===== src/rtl/header_insert_mb.sv =====
// AXI4-Stream header inserter: one meta word per packet becomes a multi-beat header,
// followed by the payload packet passed through unmodified, behind one output register.
module header_insert_mb #(
    parameter int TDATA_BYTES = 8,
    parameter int TKEEP_WIDTH = TDATA_BYTES,
    parameter int HDR_BYTES   = 12,
    parameter int TID_WIDTH   = 4,
    parameter int TDEST_WIDTH = 4,
    parameter int CNT_WIDTH   = 32
) (
    input  logic                     aclk,
    input  logic                     aresetn,
    input  logic                     target_tvalid,
    output logic                     target_tready,
    input  logic [8*TDATA_BYTES-1:0] target_tdata,
    input  logic [TKEEP_WIDTH-1:0]   target_tkeep,
    input  logic                     target_tlast,
    input  logic                     meta_tvalid,
    output logic                     meta_tready,
    input  logic [8*HDR_BYTES-1:0]   meta_tdata,
    input  logic [TID_WIDTH-1:0]     meta_tid,
    input  logic [TDEST_WIDTH-1:0]   meta_tdest,
    input  logic                     meta_hdr_only,
    output logic                     initiator_tvalid,
    input  logic                     initiator_tready,
    output logic [8*TDATA_BYTES-1:0] initiator_tdata,
    output logic [TKEEP_WIDTH-1:0]   initiator_tkeep,
    output logic                     initiator_tlast,
    output logic [TID_WIDTH-1:0]     initiator_tid,
    output logic [TDEST_WIDTH-1:0]   initiator_tdest,
    output logic                     initiator_tuser,
    output logic [CNT_WIDTH-1:0]     pkt_count
);

    localparam int TDATA_BITS = 8 * TDATA_BYTES;
    localparam int HDR_BEATS  = (HDR_BYTES + TDATA_BYTES - 1) / TDATA_BYTES;
    localparam int LAST_BYTES = HDR_BYTES - (HDR_BEATS - 1) * TDATA_BYTES;
    localparam int PAD_BITS   = TDATA_BITS * HDR_BEATS;
    localparam int BEAT_W     = (HDR_BEATS > 1) ? $clog2(HDR_BEATS) : 1;

    localparam logic [TKEEP_WIDTH-1:0] KEEP_ALL  = '1;
    localparam logic [TKEEP_WIDTH-1:0] KEEP_LAST = KEEP_ALL >> (TKEEP_WIDTH - LAST_BYTES);
    localparam logic [BEAT_W-1:0]      BEAT_LAST = BEAT_W'(HDR_BEATS - 1);

    localparam logic [1:0] S_IDLE = 2'd0;
    localparam logic [1:0] S_HDR  = 2'd1;
    localparam logic [1:0] S_DATA = 2'd2;

    logic [1:0]             r_state;
    logic [PAD_BITS-1:0]    r_meta;
    logic [TID_WIDTH-1:0]   r_tid;
    logic [TDEST_WIDTH-1:0] r_tdest;
    logic                   r_hdr_only;
    logic [BEAT_W-1:0]      r_beat;

    logic                   r_tvalid;
    logic [TDATA_BITS-1:0]  r_tdata;
    logic [TKEEP_WIDTH-1:0] r_tkeep;
    logic                   r_tlast;
    logic                   r_tuser;
    logic [TID_WIDTH-1:0]   r_o_tid;
    logic [TDEST_WIDTH-1:0] r_o_tdest;
    logic [CNT_WIDTH-1:0]   r_pkt_count;

    logic                   w_adv;
    logic                   w_meta_hs;
    logic                   w_tgt_hs;
    logic                   w_hdr_last;
    logic [TDATA_BITS-1:0]  w_hdr_data;
    logic [TKEEP_WIDTH-1:0] w_hdr_keep;

    assign w_adv         = !r_tvalid || initiator_tready;
    assign meta_tready   = aresetn && (r_state == S_IDLE) && w_adv;
    assign target_tready = aresetn && (r_state == S_DATA) && w_adv;
    assign w_meta_hs     = meta_tvalid && meta_tready;
    assign w_tgt_hs      = target_tvalid && target_tready;

    // The meta word is zero-extended to whole beats, so bytes past the header read as 0.
    assign w_hdr_last = (r_beat == BEAT_LAST);
    assign w_hdr_data = r_meta[int'(r_beat) * TDATA_BITS +: TDATA_BITS];
    assign w_hdr_keep = w_hdr_last ? KEEP_LAST : KEEP_ALL;

    // NOTE: all state below uses non-blocking assignments so every register samples
    // pre-edge values; blocking here would create order-dependent simulation races.
    always_ff @(posedge aclk or negedge aresetn) begin
        if (!aresetn) begin
            r_state     <= S_IDLE;
            r_meta      <= '0;
            r_tid       <= '0;
            r_tdest     <= '0;
            r_hdr_only  <= 1'b0;
            r_beat      <= '0;
            r_tvalid    <= 1'b0;
            r_tdata     <= '0;
            r_tkeep     <= '0;
            r_tlast     <= 1'b0;
            r_tuser     <= 1'b0;
            r_o_tid     <= '0;
            r_o_tdest   <= '0;
            r_pkt_count <= '0;
        end else begin
            if (r_tvalid && initiator_tready && r_tlast) begin
                r_pkt_count <= r_pkt_count + CNT_WIDTH'(1);
            end
            // A consumed beat is dropped unless a new beat is loaded below.
            if (w_adv) begin
                r_tvalid <= 1'b0;
            end
            case (r_state)
                S_IDLE: begin
                    if (w_meta_hs) begin
                        r_meta     <= PAD_BITS'(meta_tdata);
                        r_tid      <= meta_tid;
                        r_tdest    <= meta_tdest;
                        r_hdr_only <= meta_hdr_only;
                        r_beat     <= '0;
                        r_state    <= S_HDR;
                    end
                end
                S_HDR: begin
                    if (w_adv) begin
                        r_tvalid  <= 1'b1;
                        r_tdata   <= w_hdr_data;
                        r_tkeep   <= w_hdr_keep;
                        r_tlast   <= w_hdr_last && r_hdr_only;
                        r_tuser   <= 1'b1;
                        r_o_tid   <= r_tid;
                        r_o_tdest <= r_tdest;
                        r_beat    <= r_beat + BEAT_W'(1);
                        if (w_hdr_last) begin
                            r_state <= r_hdr_only ? S_IDLE : S_DATA;
                        end
                    end
                end
                S_DATA: begin
                    if (w_tgt_hs) begin
                        r_tvalid  <= 1'b1;
                        r_tdata   <= target_tdata;
                        r_tkeep   <= target_tkeep;
                        r_tlast   <= target_tlast;
                        r_tuser   <= 1'b0;
                        r_o_tid   <= r_tid;
                        r_o_tdest <= r_tdest;
                        if (target_tlast) begin
                            r_state <= S_IDLE;
                        end
                    end
                end
                default: r_state <= S_IDLE;
            endcase
        end
    end

    assign initiator_tvalid = r_tvalid;
    assign initiator_tdata  = r_tdata;
    assign initiator_tkeep  = r_tkeep;
    assign initiator_tlast  = r_tlast;
    assign initiator_tuser  = r_tuser;
    assign initiator_tid    = r_o_tid;
    assign initiator_tdest  = r_o_tdest;
    assign pkt_count        = r_pkt_count;

endmodule


===== config.mk =====
export PLATFORM = ihp-sg13g2
export DESIGN_NAME = header_insert_mb
export DESIGN_NICKNAME = d
export VERILOG_FILES = /design/src/rtl/header_insert_mb.sv
export SDC_FILE = /design/constraint.sdc
export NUM_CORES = 1
export LEC_CHECK = 0
export BUFFER_PORTS_ARGS = -buffer_cell sg13g2_buf_2
export CAP_MARGIN = 5
export CORE_ASPECT_RATIO = 0.5
export CORE_UTILIZATION = 35
export DETAILED_ROUTE_END_ITERATION = 8
export GPL_TIMING_DRIVEN = 0
export SETUP_SLACK_MARGIN = 0.3
export SLEW_MARGIN = 20
export SYNTH_ARGS = -nofsm -noshare
export SYNTH_HDL_FRONTEND = slang
export SYNTH_SLANG_ARGS = --single-unit
export TNS_END_PERCENT = 5

===== constraint.sdc =====
create_clock -name aclk -period 1.7 [get_ports aclk]
set_clock_uncertainty 0.05 [all_clocks]
set_input_delay 0 -clock aclk [delete_from_list [all_inputs] [get_ports aclk]]
set_output_delay 0 -clock aclk [all_outputs]
set_load 0.005 [all_outputs]

==> impl_metrics.toml, run 1 <==
[run_status]
outcome = "completed"

[cts]
clk_pin_slew_worst_paths_ps = 30
root_buffer = "buf_16"
cts_buffers = 33
clock_latency_ps = 250
clockBufferDepth = 3
cts_tree = "built"
htreeDepth = 2
cts.sinks = 223

[timing]
holdWs_ps = 99.7
drv_fanout = 0
setup_viol_count_final = 0
worst_pin_slew_ps = 358
fin_tns_setup_ps = 0
relSlewSlack = 0.857
worst_slack_ps = 319
period_needed_ps = 1380
max_freq_mhz = 724
final-hold-violation-count = 0
slew_viol_final = 0
period_share = 0.812
rsz0062_at_grt = "true"

[power_and_ir_drop]
power_density_nw_per_um2 = 826
power_frac_comb = 0.308
p_leak_nw = 1810
ir_drop_mv = 12.9
intPower_mw = 17.1
p_sw_mw = 5.13
p_sw_frac = 0.230
power_frac_clock = 0.197
p_seq_frac = 0.496

[global_routing]
grt_pass1_wl_um = 73100
grt.total_usage = 0.0897
grt-ovfl-total = 0
grt_pass1_vias = 9084
antenna_found_initial = 0
grt_max_degree = 9

[setup_path]
critPathCaptureType = "flop"
crit_type = "flop to flop"
cp_top_family = "buffers and inverters"
critPathMaxStageDelay_ps = 210
crit_end = "r_meta[76]"
reg2reg_depth = 8
cp_cell_sequence = "nor2b_2, nor4_1, buf_4, buf_8, buf_4, buf_2, buf_8, mux2_1"
cp_max_fo = 8
worst-path-buf-inv = 5
cp_data_required_time_ps = 1780
critPathLaunch = "initiator_tvalid"
rrSetupSlack_ps = 320
r2r-start = "initiator_tvalid"
critPathSlowestCell = "dfrbpq_2"
crit_cells = 8
r2r-end = "r_meta[76]"
start_kind = "flop"
arrival_ps = 1460

[synthesis]
yosysUniqueCellTypes = 29
synth_area_per_cell_um2 = 22.1
yosysMostFrequentCell = "dfrbpq_1"
netlist.area_leader.share = 0.590
synth_top_flop_cell = "dfrbpq_1"
yosys_warnings = 1
syn_nets = 1020
netlist_area_um2 = 18500
synth_common_cells = "dfrbpq_1 (223), mux2_1 (179), nand2_1 (75), o21ai_1 (67), a21oi_1 (39)"
yosys-top-cells-area = "dfrbpq_1 (59%), mux2_1 (18%), o21ai_1 (3.3%), nand2_1 (2.9%), buf_16 (2.0%)"
synth_seq_cells = 223
synth_largest_area_cell = "dfrbpq_1"
synth_cells = 837
yosysSeqAreaShare = 0.590

[worst_hold_path]
hold_depth = 4
hold_class = "input pin to flop"

[cells_and_area]
syn_to_final_growth_pct = 45.4
drive_above_1_share = 0.300
nets = 1634
diodes = 0
final_cell_area_um2 = 26900
final.fill_count = 2678
fin_util = 0.522

[detailed_routing]
drcViolationCount = 0
routedWlPerCell_um = 35.3
vias = 8852
wl_um = 51100
drt-initial-drc-count = 577
drt_pass1_iterations = 5
ant_nets = 0
vias_per_cell = 6.10

[floorplan]
die_width_um = 360
rows = 42
floorplan.initialDensity = 0.359
die-area_um2 = 71300
die_h_um = 198
tap_cells = 0
core_area_um2 = 51600
pin_count = 300

[place]
place_congestion = 0.518
preCtsSetupSlack_ps = -674
port_buffers = 299
dp.final_hpwl_um = 37900
place_area_um2 = 21900

[run]
cap_violations = 0
worst min-delay path: stages:
cell and delay, ps:
buf_2 60, a21oi_1 90, or3_1 80, a21o_1 100
layout make-up:
type | count | area [µm²] | share of cell area
clock inverter | 1 | 5.44 | 0.000202
inverter | 15 | 81.6 | 0.00303
buffer | 59 | 905 | 0.0336
sequential | 223 | 10900 | 0.406
multi-input combinational | 540 | 6720 | 0.250
timing repair buffer | 579 | 6800 | 0.252
clock buffer | 33 | 1500 | 0.0556
state kept, by name, indices dropped and copies added, names as in the netlist:
| signal | flops |
|---|---|
| r_tid | 4 |
| r_hdr_only | 1 |
| r_tdest | 4 |
| r_beat | 1 |
| initiator_tdest | 4 |
| initiator_tuser | 1 |
| initiator_tid | 4 |
| initiator_tdata | 64 |
| r_meta | 96 |
| pkt_count | 32 |
| r_state | 2 |
| initiator_tvalid | 1 |
| initiator_tkeep | 8 |
| initiator_tlast | 1 |
routing by layer:
metal	vias up	routed length (µm)	GRT usage
Metal1	4307	-	-
Metal2	4269	30300	0.250
Metal3	273	18400	0.117
Metal4	3	2400	0.00811
Metal5	-	12	0
through the flow:
stage          power [mW]  instances
6_report             22.3       1450
5_1_grt              23.1       1450
4_1_cts              22.0       1441
3_5_place_dp         17.2       1222
3_3_place_gp         16.9       1136
2_1_floorplan        14.9        837
worst min path at each step:
stage,start,endpoint
after CTS,target_tvalid,initiator_tvalid
after global placement,target_tkeep[0],initiator_tkeep[0]
after detailed placement,target_tkeep[3],initiator_tkeep[3]
final,meta_tvalid,r_beat
after floorplan,aresetn,target_tready
after global routing,meta_tvalid,r_beat
what timing repair did:
action | in CTS | in global routing
setup buffers | 5 | 9
hold buffers | 180 | 0
setup endpoints to repair | 185 | 163
pin swaps | 3 | 4
gates resized for setup | 58 | 57
hold endpoints to repair | 181 | 0
power by group through the flow:
stage | combinational [mW] | sequential, mW | clock, mW
final | 6.85 | 11.0 | 4.38
after global routing | 7.35 | 11.2 | 4.59
after CTS | 6.58 | 11.0 | 4.40
after detailed placement | 6.17 | 11.1 | 0
after global placement | 5.84 | 11.1 | 0
after floorplan | 4.04 | 10.8 | 0
cells in the final DEF (no fill, tap or decap), drive strengths merged:
cell type and count:
and2 9, xor2 11, dlygate4sd3 180, xnor2 21, a21oi 39, and4 6
inv 16, dfrbpq 223, nand4 14, a21o 2, and3 4, nor3 8
nor2b 34, nor4 6, nor2 8, nand2b 36, o21ai 67, mux2 179
a22oi 6, nand3 13, nand2 76, or3 1, buf 491
logic make-up (layout without fill, tap and decap cells):
logic type | count (synthesis) | after routing | share of synthesized area
flops | 223 | 223 | 0.590
simple gates | 215 | 215 | 0.103
mux | 179 | 179 | 0.175
compound gates | 114 | 114 | 0.0568
buf+inv | 74 | 687 | 0.0506
xor+xnor | 32 | 32 | 0.0251
Power figures use the tool's default switching activity.
==> inputs of run 2 (changes only) <==
- clock period: 1.7 -> 1.15 ns (I/O delays scaled with it)
==> run 2 against run 1 <==
  * The run now ends with setup timing unresolved
  * Clock power increased by 48%
  * Global-route usage increased by 0.30 points
  * Clock-buffer cell count did not move
  * Flip-flop and latch count did not move
  * First-iteration DRC count decreased by 10%
  * Worst hold slack lost 52 ps
==> impl_metrics.toml, run 2 (synthesis gave the netlist of run 1 again) <==
[detailed_routing]
ant_nets = 0
routedWlPerCell_um = 35.3
drt_pass1_iterations = 4
drt-initial-drc-count = 519
vias = 8797
drcViolationCount = 0
wl_um = 52000
vias_per_cell = 5.97

[global_routing]
grt_pass1_vias = 9331
antenna_found_initial = 0
grt_max_degree = 9
grt-ovfl-total = 0
grt.total_usage = 0.0927
grt_pass1_wl_um = 75900

[cts]
cts_buffers = 33
clock_latency_ps = 250
clockBufferDepth = 3
cts.sinks = 223
root_buffer = "buf_16"
clk_pin_slew_worst_paths_ps = 30
htreeDepth = 2
cts_tree = "built"

[setup_path]
cp_data_required_time_ps = 1100
cp_max_fo = 2
start_kind = "flop"
arrival_ps = 1290
crit_type = "flop to primary output"
critPathCaptureType = "primary output"

[cells_and_area]
syn_to_final_growth_pct = 53.1
nets = 1657
final_cells = 1473
diodes = 0
drive_above_1_share = 0.328
fin_util = 0.550
top_register = "r_meta"
largest_reg_flops = 96
layout_commonest_cell = "buf_2"
final.fill_count = 2582
layout_common_cells = "buf_2 (336), dfrbpq_1 (214), dlygate4sd3_1 (180)"

[timing]
setup_viol_count_final = 129
worst_pin_slew_ps = 259
rsz0062_at_grt = "true"
slew_viol_final = 0
worst_slack_ps = -191
period_needed_ps = 1340
final-hold-violation-count = 0
period_share = 1.17
relSlewSlack = 0.897
max_freq_mhz = 746
holdWs_ps = 47.3
drv_fanout = 0

[floorplan]
pin_count = 300
rows = 42
tap_cells = 0
floorplan.initialDensity = 0.359
die_h_um = 198
core_area_um2 = 51600
die_width_um = 360
die-area_um2 = 71300

[power_and_ir_drop]
p_leak_nw = 1770
power_density_nw_per_um2 = 1210
power_mw = 34.3
ir_drop_mv = 15.0

[place]
place_congestion = 0.546
dp.final_hpwl_um = 38700
preCtsSetupSlack_ps = -1330
dpl.cell_count = 1223
port_buffers = 299

[run_status]
outcome = "complete, but fails checks"
violations = "setup timing"

[worst_hold_path]
hold_class = "input pin to flop"

[run]
cap_violations = 0
[run 2: cell types whose count changed in the layout (fill, tap and decap cells not counted), sizes merged]
cell / change
buf: +23
[run 2: repair_timing]
| item | CTS | global route |
|---|---|---|
| setup buffers | 22 | 14 |
| endpoints found under the setup margin | 308 | 278 |
| hold endpoints to repair | 182 | 0 |
| hold buffers | 180 | 0 |
| pin swaps | 31 | 16 |
| gates resized for setup | 221 | 19 |
[run 2: metal layers]
metal   GRT usage  wire length (µm)  vias to the layer above
Metal1          -                 -                     4365
Metal2      0.260             31500                     4228
Metal3      0.125             19100                      204
Metal4    0.00188              1470                        0
Metal5          0                 0                        -
[run 2: path summary, 6_finish.rpt]
| check | end | startpoint | depth (start not counted) | slack (ps) |
|---|---|---|---|---|
| setup / recovery | pkt_count[5] | pkt_count[5] | 12 | -190 |
| hold / removal | initiator_tvalid | initiator_tready | 3 | 50 |
| setup reg to reg | pkt_count[27] | pkt_count[5] | 10 | -170 |
| hold reg to reg | pkt_count[31] | pkt_count[31] | 1 | 230 |
| max in group asynchronous | r_meta[69] | aresetn | 5 | 310 |
| min in group asynchronous | r_tdest[0] | aresetn | 3 | 100 |
[run 2: final cells by class]
cell class	instances	area (µm²)	area share
timing repair buffer	602	7840	0.277
sequential	223	10900	0.386
inverter	15	81.6	0.00288
multi-input combinational	540	6770	0.239
buffer	59	1220	0.0432
clock buffer	33	1500	0.0528
clock inverter	1	5.44	0.000192
[run 2: per-stage QoR]
| step | setup TNS (ps) | instance area [µm²] |
|---|---|---|
| 6_report | -13900 | 28400 |
| 5_1_grt | -21620 | 28400 |
| 4_1_cts | -12940 | 28100 |
| 3_5_place_dp | -169690 | 21900 |
| 3_3_place_gp | -882060 | 21200 |
| 2_1_floorplan | -2440 | 18500 |
[run 2: worst max-delay path: stages (launching register included)]
cell and delay, ps:
dfrbpq_2 190, buf_1 80, buf_1 80, buf_1 70, buf_1 70, buf_1 70, buf_1 80, buf_1 70
buf_1 70, buf_1 70, buf_1 60, buf_1 60, buf_2 70
[run 2: power breakdown]
| part | internal (mW) | switching [mW] |
|---|---|---|
| clock network | 4.18 | 2.30 |
| registers | 15.1 | 1.21 |
| logic | 7.18 | 4.33 |
==> inputs of run 3 (changes only) <==
- RECOVER_POWER: unset -> 50
- SETUP_SLACK_MARGIN: 0.3 -> 0.02
==> run 3 against run 2 <==
  * The flow still finishes with violations (setup timing)
  * Register-to-register slack better by 40 ps
  * Flip-flop and latch count unchanged
  * Clock power about the same
  * First-iteration DRC count up 7.3%
  * Critical path type is now flop to flop
  * Critical endpoint is now pkt_count[27]
==> impl_metrics.toml, run 3 (synthesis gave the netlist of run 1 again) <==
[power_and_ir_drop]
intPower_mw = 26.2
power_mw = 34.0
p_leak_nw = 1770
power_frac_clock = 0.190
p_sw_mw = 7.83
p_sw_frac = 0.230
power_frac_comb = 0.330
ir_drop_mv = 17.2
p_seq_frac = 0.480
power_density_nw_per_um2 = 1210

[floorplan]
die_width_um = 360
pin_count = 300
die-area_um2 = 71300
floorplan.initialDensity = 0.359
rows = 42
core_area_um2 = 51600
die_h_um = 198
tap_cells = 0

[run_status]
violations = "setup timing"
outcome = "complete, but fails checks"

[global_routing]
antenna_found_initial = 0
grt-ovfl-total = 0
grt_pass1_wl_um = 76100
grt_max_degree = 9
grt.total_usage = 0.0930
grt_pass1_vias = 9349

[setup_path]
critPathMaxStageDelay_ps = 190
crit_type = "flop to flop"
critPathCaptureType = "flop"
cp_max_fo = 5
cp_data_required_time_ps = 1220
cp_cell_sequence = "buf_8, and4_1, buf_8, nand4_1, buf_4, buf_16, buf_16, nor3_2, xor2_1"
critPathSlowestCell = "dfrbpq_2"
arrival_ps = 1350
start_kind = "flop"

[place]
port_buffers = 299
dpl.cell_count = 1223
dp.final_hpwl_um = 38700
place_congestion = 0.546
place_area_um2 = 21900

[cts]
cts.sinks = 223
cts_tree = "built"
clk_pin_slew_worst_paths_ps = 30
htreeDepth = 2
cts_buffers = 33
clockBufferDepth = 3
clock_latency_ps = 250
root_buffer = "buf_16"

[cells_and_area]
layout_commonest_cell = "buf_2"
layout_common_cells = "buf_2 (254), dfrbpq_1 (216), dlygate4sd3_1 (180)"
top_register = "r_meta"
largest_reg_flops = 96
drive_above_1_share = 0.267
syn_to_final_growth_pct = 51.6
final_cell_area_um2 = 28100
nets = 1654
final_cells = 1470
diodes = 0

[timing]
period_needed_ps = 1280
period_share = 1.11
worst_slack_ps = -126
rsz0062_at_grt = "true"
worst_pin_slew_ps = 261
slew_viol_final = 0
final-hold-violation-count = 0
drv_fanout = 0
max_freq_mhz = 784
relSlewSlack = 0.896
setup_viol_count_final = 149

[detailed_routing]
drt_pass1_iterations = 4
wl_metal3_um = 19100
ant_nets = 0
vias = 8793
vias_per_cell = 5.98
routedWlPerCell_um = 35.4
drt-initial-drc-count = 557
drcViolationCount = 0
metal4RoutedLength_um = 1620
wl_um = 52100
wl_metal2_um = 31400

[run]
cap_violations = 0

[worst_hold_path]
hold_class = "input pin to flop"
==> run 3: critical path: cells and delay by family, from the launching register on <==
kind | cells | cell delay [ps]
and+or+nand+nor | 3 | 360
DFF | 1 | 190
buffers and inverters | 5 | 420
xor gates and xnor gates | 1 | 130
==> run 3: final cells by class <==
type / instances / area [µm²]
Buffer: 58 / 1220
Clock buffer: 33 / 1500
Clock inverter: 1 / 5.44
Fill cell: 2622 / 23500
Inverter: 15 / 81.6
Multi-Input combinational cell: 540 / 6760
Sequential cell: 223 / 10900
Timing Repair Buffer: 600 / 7590
==> run 3: metrics by stage <==
stage / util / TNS, ps / hold slack [ps] / setup slack [ps]
final: 0.544 / -9950 / 39.9 / -126
after global routing: 0.544 / -18790 / 23.7 / -210
after CTS: 0.542 / -10050 / 10.7 / -148
after detailed placement: 0.424 / -169690 / 130 / -1330
after global placement: 0.412 / -882060 / 124 / -2590
after floorplan: - / -2440 / 20.2 / -35.8
==> run 3: power by group through the flow <==
stage / combinational (mW) / clock [mW] / sequential [mW]
2_1_floorplan: 5.98 / 0 / 16.0
3_3_place_gp: 8.62 / 0 / 16.4
3_5_place_dp: 9.19 / 0 / 16.4
4_1_cts: 11.2 / 6.52 / 16.3
5_1_grt: 12.0 / 6.80 / 16.6
6_report: 11.2 / 6.47 / 16.3
==> run 3: path summary, 6_finish.rpt <==
check	startpoint	endpoint	slack (ps)	cells past startpoint
hold / removal	initiator_tready	initiator_tvalid	40	3
setup / recovery	pkt_count[5]	pkt_count[27]	-130	9
setup reg to reg	pkt_count[5]	pkt_count[27]	-130	9
max in group asynchronous	aresetn	r_meta[42]	130	5
hold reg to reg	pkt_count[31]	pkt_count[31]	220	1
min in group asynchronous	aresetn	r_meta[59]	200	2
==> run 3: per-layer routing <==
layer	global-route usage	share of wire
Metal5	0	0.00035
Metal2	0.261	0.60
Metal3	0.125	0.37
Metal4	0.00206	0.031
==> run 3: what timing repair did <==
| action | 4_1_cts | 5_1_grt |
|---|---|---|
| resized for setup | 197 | 29 |
| hold endpoints to repair | 182 | 0 |
| hold buffers | 180 | 0 |
| endpoints found under the setup margin | 221 | 207 |
| setup buffers | 23 | 15 |
| pin swaps | 15 | 12 |
